<file path="config.mk">
export PLATFORM = ihp-sg13g2
export DESIGN_NAME = req_grnt_arb_flat
export DESIGN_NICKNAME = d
export VERILOG_FILES = /design/src/rtl/req_grnt_arb_pkg.sv /design/src/rtl/req_grnt_arb_if.sv /design/src/rtl/req_grnt_arb_rr_pick.sv /design/src/rtl/req_grnt_arb.sv /design/src/flat_wrapper.sv
export SDC_FILE = /design/constraint.sdc
export NUM_CORES = 1
export LEC_CHECK = 0
export ABC_AREA = 1
export BUFFER_PORTS_ARGS = -buffer_cell sg13g2_buf_4
export CORE_MARGIN = 20
export CORE_UTILIZATION = 52
export CTS_CLUSTER_DIAMETER = 30
export DETAILED_ROUTE_END_ITERATION = 7
export HOLD_SLACK_MARGIN = 0.08
export PLACE_DENSITY = 0.84
export SLEW_MARGIN = 40
export SYNTH_ARGS = -nofsm -noshare
export SYNTH_HDL_FRONTEND = slang
export SYNTH_SLANG_ARGS = --single-unit
</file>
<file path="constraint.sdc">
create_clock -name clk_i -period 1.2 [get_ports clk_i]
set_clock_uncertainty 0.1 [all_clocks]
set_input_delay 0.06 -clock clk_i [delete_from_list [all_inputs] [get_ports clk_i]]
set_output_delay 0.06 -clock clk_i [all_outputs]
set_load 0.1 [all_outputs]
</file>
<file path="src/rtl/req_grnt_arb_pkg.sv">
// Shared types and helpers for the request/grant arbiter family.
package req_grnt_pkg;

   typedef enum logic [1:0] {
      StIdle  = 2'd0,
      StDelay = 2'd1,
      StGrant = 2'd2
   } state_e;

   // Widest configuration the helper below supports (N_CH up to 16).
   localparam int unsigned MaxCh  = 16;
   localparam int unsigned MaxIdW = 4;

   // Round-robin find-first-set: scans upward from ptr, wrapping at n_ch-1.
   // Returns {found, index}. Bits of req at or above n_ch are ignored.
   function automatic logic [MaxIdW:0] rr_ffs(input logic [MaxCh-1:0]  req,
                                              input logic [MaxIdW-1:0] ptr,
                                              input int unsigned       n_ch);
      logic              found;
      logic [MaxIdW-1:0] idx;
      int unsigned       c;
      found = 1'b0;
      idx   = '0;
      for (int unsigned k = 0; k < MaxCh; k++) begin
         c = 32'(ptr) + k;
         if (c >= n_ch) c = c - n_ch;
         if (k < n_ch && !found && req[c[MaxIdW-1:0]]) begin
            found = 1'b1;
            idx   = c[MaxIdW-1:0];
         end
      end
      return {found, idx};
   endfunction

endpackage

</file>
<file path="src/rtl/req_grnt_arb_if.sv">
// Handshake bundle between requesting masters and the arbiter.
interface req_grnt_arb_if
   import req_grnt_pkg::*;
#(
   parameter int unsigned N_CH  = 4,
   parameter int unsigned CNT_W = 4
);
   localparam int unsigned ID_W = $clog2(N_CH);

   logic [N_CH-1:0]  req;
   logic [CNT_W-1:0] dly_cfg;
   logic [CNT_W-1:0] hold_cfg;
   logic [N_CH-1:0]  grnt;
   logic [ID_W-1:0]  grnt_id;
   logic             busy;
   logic             hold_exp;
   logic             abandon;

   // Requesters / configuration side.
   modport master (
      output req, dly_cfg, hold_cfg,
      input  grnt, grnt_id, busy, hold_exp, abandon
   );

   // Arbiter side.
   modport slave (
      input  req, dly_cfg, hold_cfg,
      output grnt, grnt_id, busy, hold_exp, abandon
   );

endinterface

</file>
<file path="src/rtl/req_grnt_arb_rr_pick.sv">
// Combinational round-robin priority picker over N_CH requests.
module rr_pick
   import req_grnt_pkg::*;
#(
   parameter int unsigned N_CH = 4,
   parameter int unsigned ID_W = $clog2(N_CH)
) (
   input  logic [N_CH-1:0] req_i,
   input  logic [ID_W-1:0] ptr_i,
   output logic            valid_o,
   output logic [ID_W-1:0] idx_o
);

   logic [MaxCh-1:0]  req_ext;
   logic [MaxIdW-1:0] ptr_ext;
   logic [MaxIdW:0]   res;
   logic              unused_res;

   // Widen to the helper's fixed width and pick the first set bit from ptr.
   always_comb begin
      req_ext    = MaxCh'(req_i);
      ptr_ext    = MaxIdW'(ptr_i);
      res        = rr_ffs(req_ext, ptr_ext, N_CH);
      valid_o    = res[MaxIdW];
      idx_o      = res[ID_W-1:0];
      unused_res = ^res;
   end

endmodule

</file>
<file path="src/rtl/req_grnt_arb.sv">
// Round-robin request/grant arbiter with programmable grant delay and max hold.
module req_grnt_arb
   import req_grnt_pkg::*;
#(
   parameter int unsigned N_CH  = 4,
   parameter int unsigned CNT_W = 4
) (
   input logic           clk_i,
   input logic           rst_i,
   req_grnt_arb_if.slave arb_io
);

   localparam int unsigned ID_W = $clog2(N_CH);

   state_e           state_q, state_d;
   logic [ID_W-1:0]  sel_q, sel_d;
   logic [ID_W-1:0]  rr_ptr_q, rr_ptr_d;
   logic [CNT_W-1:0] dly_q, dly_d;
   logic [CNT_W-1:0] hold_q, hold_d;
   logic [CNT_W-1:0] cnt_q, cnt_d;
   logic [CNT_W-1:0] hcnt_q, hcnt_d;
   logic [N_CH-1:0]  grnt_q, grnt_d;
   logic [ID_W-1:0]  grnt_id_q, grnt_id_d;
   logic             busy_q, busy_d;
   logic             hold_exp_q, hold_exp_d;
   logic             abandon_q, abandon_d;

   logic             pick_valid;
   logic [ID_W-1:0]  pick_idx;
   logic             req_sel;
   logic [ID_W-1:0]  ptr_next;

   rr_pick #(
      .N_CH (N_CH),
      .ID_W (ID_W)
   ) u_rr_pick (
      .req_i   (arb_io.req),
      .ptr_i   (rr_ptr_q),
      .valid_o (pick_valid),
      .idx_o   (pick_idx)
   );

   // Winner's live request and the pointer position just past the winner.
   always_comb begin
      req_sel  = arb_io.req[sel_q];
      ptr_next = (sel_q == ID_W'(N_CH - 1)) ? '0 : sel_q + 1'b1;
   end

   // Next-state and registered-output logic for the arbitration FSM.
   always_comb begin
      state_d    = state_q;
      sel_d      = sel_q;
      rr_ptr_d   = rr_ptr_q;
      dly_d      = dly_q;
      hold_d     = hold_q;
      cnt_d      = cnt_q;
      hcnt_d     = hcnt_q;
      grnt_d     = grnt_q;
      grnt_id_d  = grnt_id_q;
      busy_d     = busy_q;
      hold_exp_d = 1'b0;
      abandon_d  = 1'b0;

      unique case (state_q)
         StIdle: begin
            if (pick_valid) begin
               sel_d   = pick_idx;
               // Config is sampled only here; a zero delay behaves as one.
               dly_d   = (arb_io.dly_cfg == '0) ? CNT_W'(1) : arb_io.dly_cfg;
               hold_d  = arb_io.hold_cfg;
               cnt_d   = CNT_W'(1);
               busy_d  = 1'b1;
               state_d = StDelay;
            end
         end

         StDelay: begin
            if (!req_sel) begin
               // Pointer untouched so the abandoning channel keeps priority.
               abandon_d = 1'b1;
               busy_d    = 1'b0;
               state_d   = StIdle;
            end else if (cnt_q == dly_q) begin
               grnt_d    = N_CH'(1) << sel_q;
               grnt_id_d = sel_q;
               hcnt_d    = CNT_W'(1);
               state_d   = StGrant;
            end else begin
               cnt_d = cnt_q + 1'b1;
            end
         end

         StGrant: begin
            if (!req_sel) begin
               grnt_d   = '0;
               busy_d   = 1'b0;
               rr_ptr_d = ptr_next;
               state_d  = StIdle;
            end else if (hold_q != '0 && hcnt_q == hold_q) begin
               grnt_d     = '0;
               busy_d     = 1'b0;
               hold_exp_d = 1'b1;
               rr_ptr_d   = ptr_next;
               state_d    = StIdle;
            end else if (hcnt_q != '1) begin
               hcnt_d = hcnt_q + 1'b1;
            end
         end

         default: begin
            grnt_d  = '0;
            busy_d  = 1'b0;
            state_d = StIdle;
         end
      endcase
   end

   // State and output registers; reset clears everything including the pointer.
   always_ff @(posedge clk_i or posedge rst_i) begin
      if (rst_i) begin
         state_q    <= StIdle;
         sel_q      <= '0;
         rr_ptr_q   <= '0;
         dly_q      <= '0;
         hold_q     <= '0;
         cnt_q      <= '0;
         hcnt_q     <= '0;
         grnt_q     <= '0;
         grnt_id_q  <= '0;
         busy_q     <= 1'b0;
         hold_exp_q <= 1'b0;
         abandon_q  <= 1'b0;
      end else begin
         state_q    <= state_d;
         sel_q      <= sel_d;
         rr_ptr_q   <= rr_ptr_d;
         dly_q      <= dly_d;
         hold_q     <= hold_d;
         cnt_q      <= cnt_d;
         hcnt_q     <= hcnt_d;
         grnt_q     <= grnt_d;
         grnt_id_q  <= grnt_id_d;
         busy_q     <= busy_d;
         hold_exp_q <= hold_exp_d;
         abandon_q  <= abandon_d;
      end
   end

   // Drive the bundle straight from registers.
   always_comb begin
      arb_io.grnt     = grnt_q;
      arb_io.grnt_id  = grnt_id_q;
      arb_io.busy     = busy_q;
      arb_io.hold_exp = hold_exp_q;
      arb_io.abandon  = abandon_q;
   end

endmodule

</file>
<file path="src/flat_wrapper.sv">
// flat-port wrapper written by rule: the top's interface ports become plain ports
module req_grnt_arb_flat import req_grnt_pkg::*;
#(
   parameter int unsigned N_CH  = 4,
   parameter int unsigned CNT_W = 4
)
  (clk_i, rst_i, arb_io_req, arb_io_dly_cfg, arb_io_hold_cfg, arb_io_grnt, arb_io_grnt_id, arb_io_busy, arb_io_hold_exp, arb_io_abandon);
  req_grnt_arb_if #(.N_CH(N_CH), .CNT_W(CNT_W)) arb_io_i ();
  input logic clk_i;
  input logic rst_i;
  input wire logic [$bits(arb_io_i.req)-1:0] arb_io_req;
  input wire logic [$bits(arb_io_i.dly_cfg)-1:0] arb_io_dly_cfg;
  input wire logic [$bits(arb_io_i.hold_cfg)-1:0] arb_io_hold_cfg;
  output wire logic [$bits(arb_io_i.grnt)-1:0] arb_io_grnt;
  output wire logic [$bits(arb_io_i.grnt_id)-1:0] arb_io_grnt_id;
  output wire logic [$bits(arb_io_i.busy)-1:0] arb_io_busy;
  output wire logic [$bits(arb_io_i.hold_exp)-1:0] arb_io_hold_exp;
  output wire logic [$bits(arb_io_i.abandon)-1:0] arb_io_abandon;
  assign arb_io_i.req = arb_io_req;
  assign arb_io_i.dly_cfg = arb_io_dly_cfg;
  assign arb_io_i.hold_cfg = arb_io_hold_cfg;
  assign arb_io_grnt = arb_io_i.grnt;
  assign arb_io_grnt_id = arb_io_i.grnt_id;
  assign arb_io_busy = arb_io_i.busy;
  assign arb_io_hold_exp = arb_io_i.hold_exp;
  assign arb_io_abandon = arb_io_i.abandon;
  req_grnt_arb #(.N_CH(N_CH), .CNT_W(CNT_W)) u_core (.clk_i(clk_i), .rst_i(rst_i), .arb_io(arb_io_i));
endmodule
</file>
==> metrics, run 1 <==
status finished, violations left; failing checks negative setup slack; CTS root buf buf_4; Total Routed Length roughly 6 mm; Worst slew margin between 90 and 100%; clock slew at reported path FFs 0.04 ns; reg2reg path depth 10; Core Util, Final a little under three quarters; power density over cell area 1190 nW/um2; Taps Inserted 0; Req. time, crit path between 1 and 1.5 ns; Initial Util 54.7%; Most used DFF post-synth dfrbpq_1; P&R area growth vs syn 30.1%; Comb pwr share 45.7%; routed wl Metal3 roughly 2.5 mm; pin count of the biggest net entering global routing 9; initial antenna violation count 0; Seq pwr share 44.0%; first-pass GRT wire length 9.28 mm; Syn Nets approximately 240; CP max stage delay 0.23 ns; unrepaired setup endpoints after global routing yes; Die Wd 119 um; Slew Limit Fails 0; setup TNS -0.171 ns; Clk pwr share around 10%; Setup WS post-layout -0.0608 ns; share of the synthesized area in the top cell type 46.9%; CP endpoint kind flop; post-route cell area between 4000 and 5000 um2; clock buffer depth 2; global-route usage over all layers 5.94%; worst-path fanout max 6; Synth cell types 20; internal power 3.26 mW; post-synthesis register bit count 31; Slew @ Worst Pin ~0.21 ns; crit-path cells buf_2 -> o21ai_1 -> nor2_2 -> nand2_2 -> nand2_2 -> buf_8 -> nor2_1 -> nand2_1 -> nor2_1 -> nor2b_1; Post-synth top cells nand2_1, dfrbpq_1, nor2_1, inv_1; wire per inst 20.3 um; final hold slack between 0.1 and 0.15 ns; worst hold stages 6; # rows 20; total gr overflow 0; First-pass DRT Iterations 4; CP max-delay cell dfrbpq_2; DR vias ~1.6k; Crit path arrival time between 1 and 1.5 ns; DR vias/cell approximately 5.4; Max Fclk around 790 MHz; ant diodes 0; post-place instance area ~3600 um2; DRT Metal2 WL between 3 and 4 mm; max-cap viol count 0; DRC viols 0; Hold Crit Class in -> reg; Post-Place Setup Slack -0.0290 ns; Switching Fraction around a third; post-route clock period utilization 105%; Yosys warnings 1; Tmin final 1.26 ns; # clock sinks 31; synthesized area per cell 14.4 um2; post-DP HPWL approximately 4.3 mm; count leader, synth nand2_1; routability cong. about 0.50; share of post-route cells with drive strength above 1 between 20% and 30%; initial drt markers 91; Yosys top cell by area dfrbpq_1; DR WL Metal4 ~160 um; P_sw between 1.5 and 2 mW; number of global-route vias before repair approximately 1.5k; H-tree level count 3; maximum vdd drop between 0.01 and 0.015 V; io pins 23; PortBufs 22; Die Area roughly 14000 um2; Die Y around 120 um; post-synthesis cell count roughly 220; Routed Antenna Nets 0; Crit Path Class reg -> reg; total CTS buffers 9; sequential cell area fraction in the yosys report between 40% and 50%; CTS tree done; LEAKAGE around 140 nW; Final Hold Fails 0; NumNets Final between 300 and 400; max-fanout violation count 0; largest cells by area after synthesis dfrbpq_1, nand2_1, nor2_1; Post-Syn Area 3240 um2; CORE AREA 5910 um2; endpoints failing setup 5; startpoint types flop; clock latency on the worst-skew pair between 0.2 and 0.25 ns
path summary, 6_finish.rpt:
kind                                            start                  endpoint  slack (ns)
worst min register to register  u_core.arb_io.grnt[3]     u_core.arb_io.grnt[3]        0.19
worst max register to register     u_core.rr_ptr_q[0]           u_core.sel_q[1]       -0.06
worst max-delay path               u_core.rr_ptr_q[0]           u_core.sel_q[1]       -0.06
min in group asynchronous                       rst_i          u_core.hcnt_q[3]        0.48
max in group asynchronous                       rst_i  u_core.arb_io.grnt_id[1]        0.23
worst min-delay path                    arb_io_req[1]     u_core.arb_io.abandon        0.12
final cells by class:
cell class	count	area [um2]
clock buffer	9	131
clock inverter	1	5.44
fill	286	1710
inverter	19	107
multi-input combinational	171	1570
sequential	31	1530
timing repair buffer	70	862
flip-flops by register name, summed over array words and instances (netlist names):
| signal | flops |
|---|---|
| u_core.arb_io.busy | 1 |
| u_core.hcnt_q | 4 |
| u_core.sel_q | 2 |
| u_core.hold_q | 4 |
| u_core.state_q | 2 |
| u_core.rr_ptr_q | 2 |
| u_core.arb_io.grnt | 4 |
| u_core.arb_io.abandon | 1 |
| u_core.arb_io.hold_exp | 1 |
| u_core.arb_io.grnt_id | 2 |
| u_core.cnt_q | 4 |
| u_core.dly_q | 4 |
per-layer routing:
metal / vias to the layer above / share of wire [%] / global-route usage (%)
Metal2: 700 / 56 / 15.6
Metal5: - / 0 / 0
Metal3: 43 / 41 / 8.98
Metal1: 885 / - / -
Metal4: 0 / 2.7 / 0
critical path: cells and delay by family, from the launching register on:
kind / cells / cell delay [ns]
AO/OA/AOI/OAI: 1 / 0.15
AND/OR/NAND/NOR: 7 / 0.47
buffers and inverters: 2 / 0.21
flip-flops: 1 / 0.23
power groups by stage:
| stage | sequential [mW] | clock [mW] | combinational (mW) |
|---|---|---|---|
| floorplan | 2.48 | 0 | 1.20 |
| global placement | 2.17 | 0 | 1.88 |
| detailed placement | 2.18 | 0 | 1.93 |
| CTS | 2.17 | 0.526 | 2.00 |
| global route | 2.24 | 0.572 | 2.47 |
| finish | 2.20 | 0.513 | 2.28 |
cell families after synthesis:
kind of cell | Yosys count | share of synthesized area, %
and+or+nand+nor | 135 | 33.7
DFF | 31 | 46.9
AOI/OAI and AO/OA | 22 | 6.17
buffers and inverters | 22 | 6.17
xor gates and xnor gates | 9 | 4.04
muxes | 5 | 2.97
through the flow:
step	power (mW)	instances
after detailed placement	4.12	265
after floorplan	3.68	224
after global placement	4.05	265
after CTS	4.70	289
final	5.00	301
after global routing	5.28	301
cells in the final DEF, fill, tap and decap left out:
master         instances
inv_2                  2
dfrbpq_1              22
inv_1                 18
nor2b_2                2
nand3_1               15
mux2_2                 3
xor2_1                 2
buf_8                  5
o21ai_1               15
a21oi_1                6
buf_2                  3
nand2_2               15
buf_1                 28
nor3_1                 6
nand2b_1               8
nor2_1                16
mux2_1                 2
nor2_2                 8
a21oi_2                1
dfrbpq_2               9
nor2b_1                6
nand2_1               59
xnor2_1                7
buf_4                 32
dlygate4sd3_1         11
repair_timing:
item	in CTS	in global routing
endpoints found under the hold margin	10	0
hold buffers	11	0
pin swaps	1	9
setup endpoints to repair	4	22
setup buffers	3	12
gates resized for setup	3	29
Note: power is estimated with default switching activity, not from simulation.
==> run 2: changes to the inputs <==
- BUFFER_PORTS_ARGS: -buffer_cell sg13g2_buf_4 -> not set
- CORE_UTILIZATION: 52 -> 56
- DONT_BUFFER_PORTS: not set -> 1
==> run 2 against run 1 <==
The run still ends with negative setup slack unresolved. Global-route usage down 0.19 points. Final area is 6.8% lower. Sequential power about the same. Maximum frequency grew 4.9%. Combinational power shrank 8.8%. Critical path type unchanged. Largest cell class unchanged. Highest routed layer unchanged.
==> metrics, run 2 (synthesized netlist as in run 1, its figures left out) <==
Worst slew margin 83.2% (was 91.4%); post-route non-filler standard cell count 283 (was 301); Max Fclk 832 MHz (was 793 MHz); final hold slack 0.102 ns (was 0.115 ns); Total Routed Length 5.63 mm (was 6.11 mm); Routed Antenna Nets 0 (unchanged); placed insts 250 (was 265); hold endpoint u_core.sel_q[1] (was u_core.arb_io.abandon); reg2reg setup slack -0.001 ns (was -0.06 ns); Die Y 116 um (was 119 um); Die Area 13500 um2 (was 14100 um2); total CTS buffers 9 (unchanged); Setup WS post-layout -0.00143 ns (was -0.0608 ns); power density over cell area 1230 nW/um2 (was 1190 nW/um2); Core Util, Final 72.1% (was 71.2%); Crit path arrival time 1.20 ns (was 1.26 ns); Clk pwr share 10.9% (was 10.3%); worst hold stages 7 (was 6); setup TNS -0.00143 ns (was -0.171 ns); P_sw 1.71 mW (was 1.73 mW); Comb pwr share 43.1% (was 45.7%); post-route cell area 3920 um2 (was 4210 um2); unrepaired setup endpoints after global routing yes (unchanged); worst-path fanout max 7 (was 6); Final Hold Fails 0 (unchanged); Taps Inserted 0 (unchanged); reg2reg path depth 9 (was 10); routability cong. 0.502 (about the same); CTS root buf buf_4 (unchanged); post-place instance area 3370 um2 (was 3650 um2); reg-to-reg endpoint u_core.sel_q[1] (unchanged); DR vias/cell 5.52 (was 5.41); internal power 3.12 mW (was 3.26 mW); DRC viols 0 (unchanged); Crit Path Class reg -> reg (unchanged); share of post-route cells with drive strength above 1 18.7% (was 26.6%); Req. time, crit path 1.20 ns (about the same); post-route clock period utilization 100% (was 105%); DR vias 1563 (was 1628); startpoint types flop (unchanged); first-pass GRT wire length 8.55 mm (was 9.28 mm); failing checks negative setup slack (unchanged); Post-Place Setup Slack 0.00257 ns (was -0.0290 ns); most frequent cells in the layout nand2_1, buf_1, dfrbpq_1, inv_1 (was nand2_1, buf_4, buf_1, dfrbpq_1, inv_1); wire per inst 19.9 um (was 20.3 um); Critical R2R Launch u_core.rr_ptr_q[0] (unchanged); Initial Util 59.4% (was 54.7%); Tmin final 1.20 ns (was 1.26 ns); CORE AREA 5450 um2 (was 5910 um2); Switching Fraction 35.3% (was 34.7%); initial drt markers 73 (was 91); H-tree level count 3 (unchanged); DRT Metal2 WL 3.05 mm (was 3.42 mm); clock latency on the worst-skew pair 0.22 ns (about the same); Power, Total 4.83 mW (was 5.00 mW); Hold Crit Start arb_io_req[0] (was arb_io_req[1]); uppermost layer routed Metal4 (unchanged); status finished, violations left (unchanged); ant diodes 0 (unchanged); commonest non-fill, non-tap cell in the layout nand2_1 (unchanged); First-pass DRT Iterations 4 (unchanged); Slew @ Worst Pin 0.422 ns (was 0.215 ns); DR WL Metal4 158 um (was 163 um); global-route usage over all layers 5.74% (was 5.94%); # clock sinks 31 (unchanged); # rows 19 (was 20); max-fanout violation count 0 (unchanged); io pins 23 (unchanged); total gr overflow 0 (unchanged); Die Wd 116 um (was 119 um); routed wl Metal3 2.42 mm (was 2.53 mm); Hold Crit Class in -> reg (unchanged); LEAKAGE 125 nW (was 136 nW); Slew Limit Fails 0 (unchanged); number of global-route vias before repair 1489 (was 1542); max-cap viol count 0 (unchanged); P&R area growth vs syn 21.3% (was 30.1%); post-DP HPWL 3.91 mm (was 4.26 mm); pin count of the biggest net entering global routing 9 (unchanged); CTS tree done (unchanged); clock slew at reported path FFs 0.04 ns (about the same); Seq pwr share 46.0% (was 44.0%); maximum vdd drop 0.00787 V (was 0.0128 V); initial antenna violation count 0 (unchanged); NumNets Final 298 (was 316); endpoints failing setup 1 (was 5); PortBufs 0 (was 22); CP endpoint kind flop (unchanged); clock buffer depth 2 (unchanged)
run 2: changes by cell type in the layout (fill, tap and decap cells not counted), moves of 3 or more:
cell | before | now
buf_4 | 32 | 12
buf_1 | 28 | 31
dfrbpq_1 | 22 | 25
dfrbpq_2 | 9 | 6
dlygate4sd3_1 | 11 | 14
run 2: cell type report:
class / instances / area (um2)
repair buffers: 52 / 577
clock inverters: 1 / 5.44
fillers: 230 / 1520
multi-input cells: 171 / 1570
clock buffers: 9 / 131
inverters: 19 / 116
flip-flops and latches: 31 / 1530
run 2: power groups by stage:
stage                     logic [mW]  clock network (mW)  registers (mW)
final                           2.08               0.525            2.22
after global routing            2.25               0.574            2.25
after CTS                       1.77               0.535            2.19
after detailed placement        1.74                   0            2.21
after global placement          1.70                   0            2.20
after floorplan                 1.20                   0            2.48
run 2: routing by layer:
| metal | up-vias | GRT usage, % |
|---|---|---|
| Metal2 | 675 | 14.3 |
| Metal3 | 36 | 9.31 |
| Metal1 | 852 | - |
| Metal5 | - | 0 |
| Metal4 | 0 | 0 |
run 2: how the worst max path moves through the flow:
stage,startpoint,end,slack (ns),depth (start not counted)
final,u_core.rr_ptr_q[0],u_core.sel_q[1],-0.001,9
after global routing,u_core.rr_ptr_q[0],u_core.sel_q[0],-0.08,10
after CTS,u_core.sel_q[0],u_core.rr_ptr_q[1],0.0007,9
after detailed placement,u_core.sel_q[0],u_core.rr_ptr_q[1],0.003,9
after global placement,u_core.rr_ptr_q[0],u_core.sel_q[1],0.04,10
after floorplan,u_core.rr_ptr_q[0],u_core.hold_q[3],0.07,7
run 2: repair_timing:
item                                    4_1_cts  5_1_grt
hold endpoints to repair                     10        0
endpoints found under the setup margin        1       23
pin swaps                                     1       13
setup buffers                                 0        9
gates cloned                                  0        0
gates resized for setup                       0       30
hold buffers                                 14        0
run 2: critical path, stage by stage (launching register included):
cell and delay (ns):
dfrbpq_2 0.21, buf_8 0.09, xnor2_1 0.12, buf_1 0.09, nand2_1 0.04, nand2_1 0.12
nand2b_1 0.13, nor2b_1 0.09, nor2_2 0.05, nor2b_1 0.04
